**src/rtl/lsu_mem_ctrl.sv**
```systemverilog
// Load/store initiator between the MEM stage and a word-wide data memory port.
// Optional LSU_MISALIGN_TRAP_EN: trap misaligned half/word requests instead of forcing alignment.
module lsu_mem_ctrl #(
  parameter int unsigned ADDR_WIDTH = 32
) (
  input  logic                  clk,
  input  logic                  reset_n,
  input  logic                  req_valid,
  output logic                  req_ready,
  input  logic                  req_write,
  input  logic [1:0]            req_size,
  input  logic                  req_signed,
  input  logic [ADDR_WIDTH-1:0] req_addr,
  input  logic [31:0]           req_wdata,
  output logic                  resp_valid,
  output logic [31:0]           resp_rdata,
  output logic                  resp_err,
  output logic                  mem_read_en,
  output logic                  mem_write_en,
  output logic [ADDR_WIDTH-1:0] mem_addr,
  output logic [31:0]           mem_write_data,
  input  logic [31:0]           mem_read_data
);

  typedef enum logic [2:0] {
    IDLE,
    LOAD,
    STORE,
    RMW_RD,
    RMW_WR,
    RESP
  } state_t;

  state_t      state_q, state_d;
  logic [1:0]  size_q;
  logic        signed_q;
  logic [1:0]  off_q;
  logic [15:0] wdata_q;

  logic [1:0]  req_off;
  logic        req_err;
  logic [31:0] lane_sh, load_val, lane_mask, lane_data, merge_val;

  // Request decode: error detection and the effective lane offset
  always_comb begin
    req_off = req_addr[1:0];
    req_err = (req_size == 2'b11);
`ifdef LSU_MISALIGN_TRAP_EN
    if (req_size == 2'b01 && req_addr[0]) req_err = 1'b1;
    if (req_size == 2'b10 && req_addr[1:0] != 2'b00) req_err = 1'b1;
`endif
    if (req_size == 2'b01) req_off[0] = 1'b0;
    if (req_size[1]) req_off = 2'b00;
  end

  always_comb begin
    state_d = state_q;
    unique case (state_q)
      IDLE: begin
        if (req_valid) begin
          if (req_err)                 state_d = RESP;
          else if (!req_write)         state_d = LOAD;
          else if (req_size == 2'b10)  state_d = STORE;
          else                         state_d = RMW_RD;
        end
      end
      LOAD, STORE, RMW_WR: state_d = RESP;
      RMW_RD:              state_d = RMW_WR;
      RESP:                state_d = IDLE;
      default:             state_d = IDLE;
    endcase
  end

  // Lane extraction for loads and lane merge for sub-word stores
  always_comb begin
    lane_sh = mem_read_data >> {off_q, 3'b000};
    case (size_q)
      2'b00:   load_val = {{24{signed_q & lane_sh[7]}}, lane_sh[7:0]};
      2'b01:   load_val = {{16{signed_q & lane_sh[15]}}, lane_sh[15:0]};
      default: load_val = lane_sh;
    endcase
    lane_mask = ((size_q == 2'b00) ? 32'h0000_00FF : 32'h0000_FFFF) << {off_q, 3'b000};
    lane_data = {16'h0000, wdata_q} << {off_q, 3'b000};
    merge_val = (mem_read_data & ~lane_mask) | (lane_data & lane_mask);
  end

  always_ff @(posedge clk or negedge reset_n) begin
    if (!reset_n) begin
      state_q        <= IDLE;
      size_q         <= '0;
      signed_q       <= 1'b0;
      off_q          <= '0;
      wdata_q        <= '0;
      resp_rdata     <= '0;
      resp_err       <= 1'b0;
      mem_addr       <= '0;
      mem_write_data <= '0;
    end else begin
      state_q <= state_d;
      case (state_q)
        IDLE: begin
          if (req_valid) begin
            size_q   <= req_size;
            signed_q <= req_signed;
            off_q    <= req_off;
            wdata_q  <= req_wdata[15:0];
            resp_err <= req_err;
            mem_addr <= {req_addr[ADDR_WIDTH-1:2], 2'b00};
            if (req_write && req_size == 2'b10 && !req_err) mem_write_data <= req_wdata;
          end
        end
        LOAD:   resp_rdata     <= load_val;
        RMW_RD: mem_write_data <= merge_val;
        RESP: begin
          resp_rdata <= '0;
          resp_err   <= 1'b0;
        end
        default: ;
      endcase
    end
  end

  always_comb begin
    req_ready    = (state_q == IDLE);
    resp_valid   = (state_q == RESP);
    mem_read_en  = (state_q == LOAD)  || (state_q == RMW_RD);
    mem_write_en = (state_q == STORE) || (state_q == RMW_WR);
  end

endmodule

```
**config.mk**
```make
export PLATFORM = ihp-sg13g2
export DESIGN_NAME = lsu_mem_ctrl
export DESIGN_NICKNAME = d
export VERILOG_FILES = /design/src/rtl/lsu_mem_ctrl.sv
export SDC_FILE = /design/constraint.sdc
export NUM_CORES = 1
export LEC_CHECK = 0
export CAP_MARGIN = 5
export CELL_PAD_IN_SITES_DETAIL_PLACEMENT = 1
export CELL_PAD_IN_SITES_GLOBAL_PLACEMENT = 2
export CORE_ASPECT_RATIO = 0.7
export CORE_UTILIZATION = 38
export DETAILED_ROUTE_END_ITERATION = 10
export DONT_BUFFER_PORTS = 1
export GPL_TIMING_DRIVEN = 1
export PLACE_DENSITY_LB_ADDON = 0.1
export REMOVE_ABC_BUFFERS = 1
export SETUP_SLACK_MARGIN = 0.3
export SLEW_MARGIN = 0
export SYNTH_ARGS = -nofsm -noshare
export SYNTH_HDL_FRONTEND = slang
export SYNTH_SLANG_ARGS = --single-unit
```
**constraint.sdc**
```tcl
create_clock -name clk -period 1.1 [get_ports clk]
set_input_delay 0.33 -clock clk [delete_from_list [all_inputs] [get_ports clk]]
set_output_delay 0.33 -clock clk [all_outputs]
set_load 0.02 [all_outputs]
```
### Yosys cells after proc, flatten, opt, wreduce, memory -nomap -nowiden

Index checks and enable logic that the tools add are counted.

| cells by class | value |
|---|---|
| bitwise gates (word level) | 6 |
| multiplexer cells | 15 |
| shifts and indexed selects | 3 |
| eq/ne operators | 11 |
| reductions and logical operators | 14 |

Operators with widths:

| kind | number |
|---|---|
| case mux 32 bit (2 select lines) | 3 |
| AND 32 bit | 2 |
| two-way mux 32 bit | 2 |
| left shift 16 x 5 -> 32 bit | 2 |
| inverter 32 bit | 1 |
| bitwise OR 32 bit | 1 |
| >> shifter 32 x 5 -> 32 bit | 1 |
| two-way mux 16 bit | 1 |
| case mux 3 bit (3 select lines) | 1 |
| == test 3 x 2 -> 1 bit, second input constant | 2 |
| == test 3 bit, second input constant | 2 |
| two-way mux 3 bit | 2 |
| nonzero test 2 bit | 3 |
| == test 2 x 1 -> 1 bit, second input constant | 2 |
| == test 2 bit, second input constant | 2 |
| two-way mux 2 bit | 2 |
| AND reduction 2 bit | 2 |
| == test 3 x 1 -> 1 bit, second input constant | 1 |
| logical NOT 3 bit | 1 |
| two-way mux 1 bit | 3 |
| AND reduction 3 bit | 1 |
| OR reduction 3 bit | 1 |
| AND 1 bit | 2 |
| logical AND 1 bit | 2 |
| 6 further kinds | 7 |

| word-level totals | value |
|---|---|
| bits of input ports | 103 |
| register bits | 119 |
| logic and storage cells | 58 |
| output and inout port bits | 101 |

### Logic depth before layout (Yosys ltp)

Gate-level depths: netlist of the first run.

| depth | value |
|---|---|
| depth after elaboration | 7 |
| mapped depth | 9 |
| mapped depth without buffers | 4 |

### Worst setup path before layout of the first run

Ideal clock, no wire load.

| path | value |
|---|---|
| kind | flip-flop to flip-flop |
| from | register state_q[0] |
| to | register mem_write_data[6] |
| setup slack | -0.048 ns |
| data arrival time | 1.026 ns |
| stages on the path, launching flop included | 8 |
| required time | 0.978 ns |
| path through | dfrbpq_1 > buf_8 > nor2b_2 > and2_1 > buf_4 > buf_4 > mux2_1 > mux2_1 |

| on the way | value |
|---|---|
| longest elaborated chain between the ends | 3 |

RTL lines:

| what | line | source |
|---|---|---|
| from (decl) | 34 | `state_t state_q, state_d;` |
| from (signal assigned) | 99 | `state_q <= state_d;` |
| logical NOT 3 bit / == test 3 x 2 -> 1 bit (equally long branches) | 100 | `case (state_q)` |
| inequality test 2 x 1 -> 1 bit (no line) (tied with other cells) | -- |  |
| AND reduction 3 bit (no line) | -- |  |
| to (signal assigned) | 109 | `if (req_write && req_size == 2'b10 && !req_err) mem_write_data <= req_wdata;` |
| to (signal assigned) | 113 | `RMW_RD: mem_write_data <= merge_val;` |
| to (decl) | 21 | `output logic [31:0] mem_write_data,` |

Several ways; a longest one is shown, not always the timed one.
A chain may end at the register's enable or synchronous reset.

### Worst setup path after layout of the first run

| path | value |
|---|---|
| from | register state_q[0] |
| to | output req_ready |

| on the way | value |
|---|---|
| longest elaborated chain between the ends | 1 |

RTL lines:

| what | line | source |
|---|---|---|
| logical NOT 3 bit | 124 | `req_ready = (state_q == IDLE);` |
| to (decl) | 9 | `output logic req_ready,` |

No other way between the ends.

==> impl_metrics.ini, run 1 <==
[die]
die_w_um = 245
taps = 0
initial_core_util_pct = 39.0
dieArea_um2 = 44600
core_um2 = 30100
pin_count = 204
rows = 38
die-height_um = 182

[sta]
fmax_mhz = 707
relSlewSlack_pct = 91.6
drv_slew = 0
period_share_pct = 129
drv_fanout = 1
rsz0062_at_grt = yes
fin_skew_ns = 0.00698
tightest_slew_ns = 0.211
setup_viol = 115
fin_crit_ns = 1.42
hold_viol_final = 0
worst_slack_ns = -0.315

[synthesis]
synthMuxAreaShare_pct = 18.6
synth_comb_area_leader = multiplexers
synth_compound_area_share_pct = 8.94
synth_cell_type_count = 34
syn_area_um2 = 11700
avgSynthCellArea_um2 = 19.2
ys_ff_latch = 119
synth_flop_cell = dfrbpq_1
yosys.area_share.simple_pct = 14.7
synth-warning-count = 1
syn_inst = 610
yosys.cell_count.top_type = dfrbpq_1
ys_top_cells_by_count = dfrbpq_1 (119), mux2_1 (118), a22oi_1 (37), inv_1 (31)
yosysTopAreaCellShare_pct = 49.7
synth_xor_area_share_pct = 0.124
synth_top_cell_by_area = dfrbpq_1
synthTopCellsByArea = dfrbpq_1 (50%), mux2_1 (18%), a22oi_1 (3.4%)
seq_area_frac_synth_pct = 49.7

[place]
portBuffers = 0
hpwl_um = 26100
gp_congestion = 0.522
dpl_cell_area_um2 = 12400
dp_cells = 673

[outcome]
status = finished with violations
violations = fanout limit, setup timing

[clock_tree]
root_buffer = buf_8
clockBufferDepth = 3
holdBufCountCts = 0
clk_latency_ns = 0.37
numClockSinks = 119
cts_buffers = 49
cts-htree-levels = 5
cts.clk_slew.worst_paths_ns = 0.03
cts_tree = built

[layout]
antennaDiodeCount = 0
fin_area_um2 = 16600
num-fill-cells = 1762
final_nets = 918
area_growth_syn_to_layout_pct = 41.2
final_util_pct = 55.1
final_cells = 822
drive_gt1_share_pct = 40.1

[route]
viasPerCell = 6.75
drtIter0Drc = 351
route.vias.total = 5545
drt_wl_total_um = 36400
ant_nets = 0
drc = 0
first_pass_iters = 4
drt-wirelength-per-cell_um = 44.3

[grt]
antenna_found_initial = 0
grt_pass1_wl_um = 50300
grt.overflow.total = 0
track_usage_pct = 10.3
grt_pass1_vias = 5898
grt_max_degree = 120

[pwr]
power.density_nw_per_um2 = 1580
leakage_nw = 957
peakVddDrop_mv = 13.7
p_total_w = 0.0261

[setup_path]
cp-end-kind = output port
critPathMaxFanout = 3
r2r_setup_slack_ns = -0.31
r2r-start = state_q[0]
ff2ff_path_depth = 11
endpoint = req_ready
cp-startpoint = state_q[0]
cp.arrival_ns = 1.09
worst-setup-path-type = flop to output port
crit_required_ns = 0.77
r2r_end = mem_write_data[23]
critPathLaunchType = flop

[flow_run]
maxCapViolCount = 0

[min_path]
hp-class = primary input to asynchronous set/reset pin
-- through the flow --
stage / hold slack (ns) / TNS (ns) / setup WS [ns]
after floorplan: 0.306 / -94.95 / -1.12
after global placement: 0.323 / -3.17 / -0.132
after detailed placement: 0.330 / -4.63 / -0.158
after CTS: 0.0514 / -8.11 / -0.277
after global routing: 0.0462 / -26.84 / -0.365
final: 0.0730 / -20.53 / -0.315
-- cells in the final DEF (no fill, tap or decap), types with 13 or more instances in the layout --
cell | synthesis | final
dfrbpq_1 | 119 | 18
a22oi_1 | 37 | 37
nand2_2 | 11 | 22
or3_1 | 17 | 17
nand4_1 | 16 | 16
buf_2 | 28 | 34
nor3_1 | 24 | 20
nand2_1 | 29 | 18
buf_1 | 19 | 80
buf_4 | 6 | 13
inv_1 | 31 | 38
buf_8 | 6 | 95
nand3_1 | 29 | 29
dfrbpq_2 | 0 | 101
mux2_1 | 118 | 117
a21oi_1 | 27 | 23
o21ai_1 | 27 | 27
buf_16 | 3 | 42
-- critical path, stage by stage, from the launching register on --
cell and delay, ns:
dfrbpq_2 0.21, buf_8 0.09, nor3_2 0.13, buf_1 0.11, buf_2 0.09, buf_8 0.08
-- cell type report --
cell class	count	area (um2)	area share (%)
inverters	31	172	1.04
clock inverters	9	49.0	0.296
flip-flops and latches	119	6010	36.3
clock buffers	49	1500	9.08
multi-input cells	397	5090	30.7
repair buffers	215	3720	22.5
tie cells	2	14.5	0.0876
-- repair_timing --
item,in CTS,in global routing
setup buffers,42,49
endpoints found under the setup margin,217,218
resized for setup,219,76
pin swaps,44,42
-- report_power, final --
part / internal [W] / total (W) / switching (W)
registers: 0.00886 / 0.0108 / 0.00192
logic: 0.00551 / 0.00924 / 0.00373
clock network: 0.00433 / 0.00610 / 0.00177
-- kinds of logic (layout without fill, tap and decap cells) --
logic type,count (synthesis),after routing
DFF,119,119
AOI/OAI and AO/OA,102,102
muxes,119,119
and+or+nand+nor,175,175
other,1,2
xor gates and xnor gates,1,1
buffers and inverters,93,304
-- layer usage --
layer   share of wire [%]  track usage, %  routed length [um]  up-vias
Metal1                  -               -                   -     2703
Metal2                 53            24.4               19400     2732
Metal3                 45            17.2               16200      108
Metal4                2.1           0.226                 757        2
Metal5              0.027               0                  10        -
-- worst min-delay path by stage --
stage / from / slack, ns / to / cells past startpoint
2_1_floorplan: signed_q / 0.31 / signed_q / 1
3_3_place_gp: wdata_q[9] / 0.32 / wdata_q[9] / 1
6_report: reset_n / 0.07 / resp_rdata[5] / 0
4_1_cts: req_write / 0.05 / state_q[1] / 1
5_1_grt: req_write / 0.05 / state_q[1] / 1
3_5_place_dp: wdata_q[12] / 0.33 / wdata_q[12] / 1
-- sequential cells by signal, summed over array words and instances, names as in the netlist --
signal and flops:
signed_q 1, off_q 2, wdata_q 16, mem_write_data 32
state_q 3, size_q 2, resp_err 1, resp_rdata 32
mem_addr 30
Note: power is estimated with default switching activity, not from simulation.
==> run 2, diff against run 1 <==
--- a/config.mk
+++ b/config.mk
@@ -13,6 +13,7 @@
 export DETAILED_ROUTE_END_ITERATION = 10
 export DONT_BUFFER_PORTS = 1
 export GPL_TIMING_DRIVEN = 1
+export MAX_ROUTING_LAYER = Metal4
 export PLACE_DENSITY_LB_ADDON = 0.1
 export REMOVE_ABC_BUFFERS = 1
 export SETUP_SLACK_MARGIN = 0.3
==> constraint.sdc (replaced) <==
create_clock -name clk -period 1.28 [get_ports clk]
set_input_delay 0.384 -clock clk [delete_from_list [all_inputs] [get_ports clk]]
set_output_delay 0.384 -clock clk [all_outputs]
set_load 0.02 [all_outputs]
==> run 2 against run 1 <==
  * The flow still finishes with violations (fanout limit, setup timing)
  * First-iteration DRC count down 16%
  * Sequential share of layout area up 0.73 points
  * Total power down 14%
  * Register-to-register slack better by 0.25 ns
  * Via count down 3.3%
  * Global-route usage up 4.1 points
  * Die area unchanged
  * Non-clock buffer count down 61
  * Critical path depth up 5
  * Hold slack better by 0.050 ns
  * Combinational power down 15%
  * Critical path type is now flop to flop
  * Critical endpoint is now mem_write_data[4]
==> impl_metrics.ini, run 2 (synthesis gave the netlist of run 1 again) <==
[layout]
final_common_cell = mux2_1
final_util_pct = 54.0
drive_gt1_share_pct = 39.6
final_cell_mix = mux2_1 (116), dfrbpq_2 (98), buf_8 (73)
num-fill-cells = 1733
area_growth_syn_to_layout_pct = 38.2
final_nets = 857
top_regs = mem_write_data x32, resp_rdata x32, mem_addr x30
antennaDiodeCount = 0

[setup_path]
ff2ff_path_depth = 10
cp-end-kind = flop
cp_common_cell = buf_2
r2r_end = mem_write_data[4]
crit_chain = buf_1 > nor3_2 > buf_2 > buf_2 > buf_8 > nand2_2 > o21ai_1 > buf_2 > buf_8 > mux2_1
cp_num_buf_inv = 6
worst-setup-path-type = flop to flop
cp-startpoint = state_q[1]
r2r-start = state_q[1]
r2r_setup_slack_ns = -0.06
critical-path-top-delay-family = buffers and inverters
cp.arrival_ns = 1.58
crit_required_ns = 1.53
crit_slowest_cell = dfrbpq_2
critPathMaxStageDelay_ns = 0.19
critPathMaxFanout = 6
critPathLaunchType = flop

[route]
route.vias.total = 5363
ant_nets = 0
drtIter0Drc = 294
drt_wl_total_um = 35600
drc = 0
viasPerCell = 7.05
drt-wirelength-per-cell_um = 46.8
first_pass_iters = 4

[outcome]
status = finished with violations
violations = fanout limit, setup timing

[die]
dieArea_um2 = 44600
core_um2 = 30100
rows = 38
taps = 0
pin_count = 204
initial_core_util_pct = 39.0
die-height_um = 182
die_w_um = 245

[min_path]
hp-class = primary input to asynchronous set/reset pin

[clock_tree]
holdBufCountCts = 0
numClockSinks = 119
cts_buffers = 49
cts-htree-levels = 5
cts.clk_slew.worst_paths_ns = 0.03
cts_tree = built
root_buffer = buf_8
clk_latency_ns = 0.37
clockBufferDepth = 3

[sta]
setup_viol = 38
fin_skew_ns = 0.00745
tightest_slew_ns = 0.271
drv_slew = 0
worst_slack_ns = -0.0582
drv_fanout = 1
fin_crit_ns = 1.34
relSlewSlack_pct = 89.2
fin_tns_setup_ns = -0.789
fmax_mhz = 747
rsz0062_at_grt = yes
hold_viol_final = 0
period_share_pct = 105

[grt]
track_usage_pct = 14.4
grt_max_degree = 120
grt_pass1_wl_um = 50700
antenna_found_initial = 0
grt_pass1_vias = 5894
grt.overflow.total = 0

[pwr]
p_int_w = 0.0161
leakage_nw = 987
power.density_nw_per_um2 = 1380
p_comb_share_pct = 35.2
switching_share_pct = 28.1
p_clk_share_pct = 23.4
sequentialPowerShare_pct = 41.3
switching_power_w = 0.00630
peakVddDrop_mv = 21.0

[place]
portBuffers = 0
pre_cts_slack_ns = -0.0313
hpwl_um = 26200
gp_congestion = 0.667

[flow_run]
maxCapViolCount = 0
run 2: changes by cell type in the layout (fill, tap and decap cells not counted), sizes merged:
| cell | previous run | this run |
|---|---|---|
| buf | 264 | 203 |
run 2: routing by layer:
| metal | wire, um | part of all wire (%) | up-vias | GRT usage (%) |
|---|---|---|---|---|
| Metal2 | 18900 | 53 | 2683 | 25.1 |
| Metal4 | 747 | 2.1 | 0 | 0 |
| Metal1 | - | - | 2582 | - |
| Metal3 | 16000 | 45 | 98 | 17.2 |
| Metal5 | 0 | 0 | - | - |
run 2: layout make-up:
cell class	count	area, um2	area share (%)
inverters	31	171	1.05
flip-flops and latches	119	6010	37.0
multi-input cells	397	5070	31.3
clock inverters	9	49.0	0.302
tie cells	2	14.5	0.0895
repair buffers	154	3400	21.0
clock buffers	49	1500	9.27
run 2: worst max-delay path by stage:
stage,slack [ns],cells after the start,end
2_1_floorplan,-0.94,4,resp_rdata[16]
3_3_place_gp,-0.06,5,mem_write_data[17]
3_5_place_dp,-0.03,6,mem_write_data[4]
4_1_cts,-0.06,4,resp_valid
5_1_grt,-0.10,10,mem_write_data[4]
6_report,-0.06,10,mem_write_data[4]
run 2: metrics by stage:
stage | total power [W] | area (um2) | hold slack (ns) | std cells
finish | 0.0224 | 16200 | 0.123 | 761
global route | 0.0234 | 16200 | 0.0957 | 761
CTS | 0.0219 | 15800 | 0.0963 | 744
detailed placement | 0.0142 | 12000 | 0.326 | 647
global placement | 0.0141 | 12000 | 0.323 | 647
floorplan | 0.0119 | 11000 | 0.306 | 549
run 2: power by group through the flow:
stage	combinational (W)	sequential [W]	clock, W
final	0.00790	0.00927	0.00526
after global routing	0.00839	0.00945	0.00550
after CTS	0.00727	0.00933	0.00528
after detailed placement	0.00510	0.00908	0
after global placement	0.00499	0.00908	0
after floorplan	0.00315	0.00878	0
run 2: timing repair:
action | CTS | global route
setup buffers | 39 | 17
pin swaps | 52 | 49
gates resized for setup | 289 | 32
endpoints found under the setup margin | 209 | 218
==> run 3, diff against run 2 <==
--- a/config.mk
+++ b/config.mk
@@ -9,6 +9,7 @@
 export CELL_PAD_IN_SITES_DETAIL_PLACEMENT = 1
 export CELL_PAD_IN_SITES_GLOBAL_PLACEMENT = 2
 export CORE_ASPECT_RATIO = 0.7
+export CORE_MARGIN = 35
 export CORE_UTILIZATION = 38
 export DETAILED_ROUTE_END_ITERATION = 10
 export DONT_BUFFER_PORTS = 1
==> constraint.sdc (replaced) <==
create_clock -name clk -period 1.1 [get_ports clk]
set_input_delay 0.33 -clock clk [delete_from_list [all_inputs] [get_ports clk]]
set_output_delay 0.33 -clock clk [all_outputs]
set_load 0.02 [all_outputs]
==> run 3 against run 2 <==
  * The run still ends with fanout limit, setup timing unresolved
  * Clock skew is essentially flat
  * Non-clock buffer count grew 32
  * Clock power grew 16%
  * Sequential share of layout area shrank 0.51 points
  * Register-to-register slack lost 0.10 ns
  * Utilization grew 0.65 points
  * Combinational power grew 16%
  * Routed wire length grew 8.1%
  * Sequential power grew 17%
  * Largest power group unchanged
  * Highest routed layer unchanged
==> impl_metrics.ini, run 3 (synthesis gave the netlist of run 1 again) <==
[route]
first_pass_iters = 4
viasPerCell = 6.89
drt-wirelength-per-cell_um = 48.5
metal4WireLength_um = 390
wirelength_metal2_um = 21600
drt_wl_total_um = 38500
drtIter0Drc = 232
ant_nets = 0
drc = 0
route.vias.total = 5461
wl_metal3_um = 16500

[sta]
rsz0062_at_grt = yes
worst_slack_ns = -0.215
tightest_slew_ns = 0.289
setup_viol = 116
fmax_mhz = 760
drv_slew = 0
fin_skew_ns = 0.00766
period_share_pct = 120
drv_fanout = 1
hold_viol_final = 0
fin_crit_ns = 1.31
whs_ns = 0.0543
relSlewSlack_pct = 88.5

[clock_tree]
cts.clk_slew.worst_paths_ns = 0.02
cts_buffers = 49
root_buffer = buf_8
clockBufferDepth = 3
cts-htree-levels = 5
numClockSinks = 119
clk_latency_ns = 0.37
cts_tree = built

[place]
gp_congestion = 0.663
portBuffers = 0
pre_cts_slack_ns = -0.244
dp_cells = 680
hpwl_um = 29500

[setup_path]
r2r-start = state_q[1]
r2r_end = mem_write_data[16]
cp.arrival_ns = 0.98
r2r_setup_slack_ns = -0.16
critPathMaxStageDelay_ns = 0.19
ff2ff_path_depth = 9
cp_common_cell = buf_8
cp-end-kind = output port
worst-setup-path-type = flop to output port
crit_chain = buf_8 > buf_8 > xnor2_1 > nor2_1 > buf_2
critPathMaxFanout = 3
crit_required_ns = 0.77
critPathLaunchType = flop
crit_slowest_cell = dfrbpq_2

[flow_run]
maxCapViolCount = 0

[min_path]
hp-class = primary input to flop
min_path_cells = 1
min_to = state_q[1]
min_from = req_write

[layout]
drive_gt1_share_pct = 42.0
final_cell_mix = mux2_1 (115), dfrbpq_2 (99), buf_8 (96)
final_util_pct = 54.6
num-fill-cells = 1772
area_growth_syn_to_layout_pct = 40.2
final_nets = 889
final_common_cell = mux2_1
antennaDiodeCount = 0
top_regs = mem_write_data x32, resp_rdata x32, mem_addr x30
final_cells = 793

[outcome]
violations = fanout limit, setup timing
status = finished with violations

[grt]
grt_max_degree = 120
track_usage_pct = 11.1
antenna_found_initial = 0
grt_pass1_vias = 5834
grt.overflow.total = 0
grt_pass1_wl_um = 53200

[die]
core_um2 = 30100
dieArea_um2 = 60800
taps = 0
initial_core_util_pct = 38.9
pin_count = 204
die-height_um = 217
die_w_um = 280
rows = 38

[pwr]
peakVddDrop_mv = 13.0
leakage_nw = 971
p_total_w = 0.0261
power.density_nw_per_um2 = 1590
==> run 3: cell types whose count changed in the layout (fill, tap and decap cells not counted), sizes merged <==
cell | before | now
buf | 203 | 235
==> run 3: through the flow <==
step | TNS [ns] | instance area [um2]
after global placement | -3.23 | 12500
after CTS | -5.23 | 15800
after floorplan | -94.95 | 11000
after global routing | -17.19 | 16500
final | -11.03 | 16500
after detailed placement | -7.27 | 12500
==> run 3: repair_timing <==
action                                  CTS  global route
resized for setup                       258            48
hold buffers                              0             0
pin swaps                                65            27
endpoints found under the setup margin  218           218
setup buffers                            35            20
==> run 3: final cells by class <==
| cell class | count | area [um2] | share of cell area [%] |
|---|---|---|---|
| Sequential cell | 119 | 6010 | 36.5 |
| Clock inverter | 9 | 49.0 | 0.298 |
| Multi-Input combinational cell | 397 | 5150 | 31.3 |
| Tie cell | 2 | 14.5 | 0.0882 |
| Clock buffer | 49 | 1500 | 9.14 |
| Inverter | 31 | 169 | 1.03 |
| Timing Repair Buffer | 186 | 3550 | 21.6 |
==> run 3: per-layer routing <==
layer	GRT usage, %	share of wire [%]	up-vias
Metal5	-	0	-
Metal4	0	1.0	0
Metal3	12.8	43	76
Metal2	20.0	56	2746
Metal1	-	-	2639
==> run 3: power breakdown <==
group	switching (W)	total, W	internal [W]
Clock	0.00177	0.00610	0.00433
Combinational	0.00370	0.00915	0.00545
Sequential	0.00200	0.0108	0.00885
==> run 3: worst max-delay path by stage <==
stage,slack [ns],startpoint,endpoint,cells past startpoint
after detailed placement,-0.24,off_q[0],resp_rdata[13],8
after floorplan,-1.12,off_q[0],resp_rdata[16],4
final,-0.21,state_q[1],mem_write_en,5
after CTS,-0.25,state_q[1],mem_write_en,5
after global routing,-0.29,state_q[1],mem_write_en,5
after global placement,-0.15,mem_read_data[31],resp_rdata[29],5
==> run 3: critical path: cells and delay by family (launching register included) <==
family	cells	cell delay [ns]
flops	1	0.19
buf+inv	3	0.27
xor+xnor	1	0.08
simple gates	1	0.07
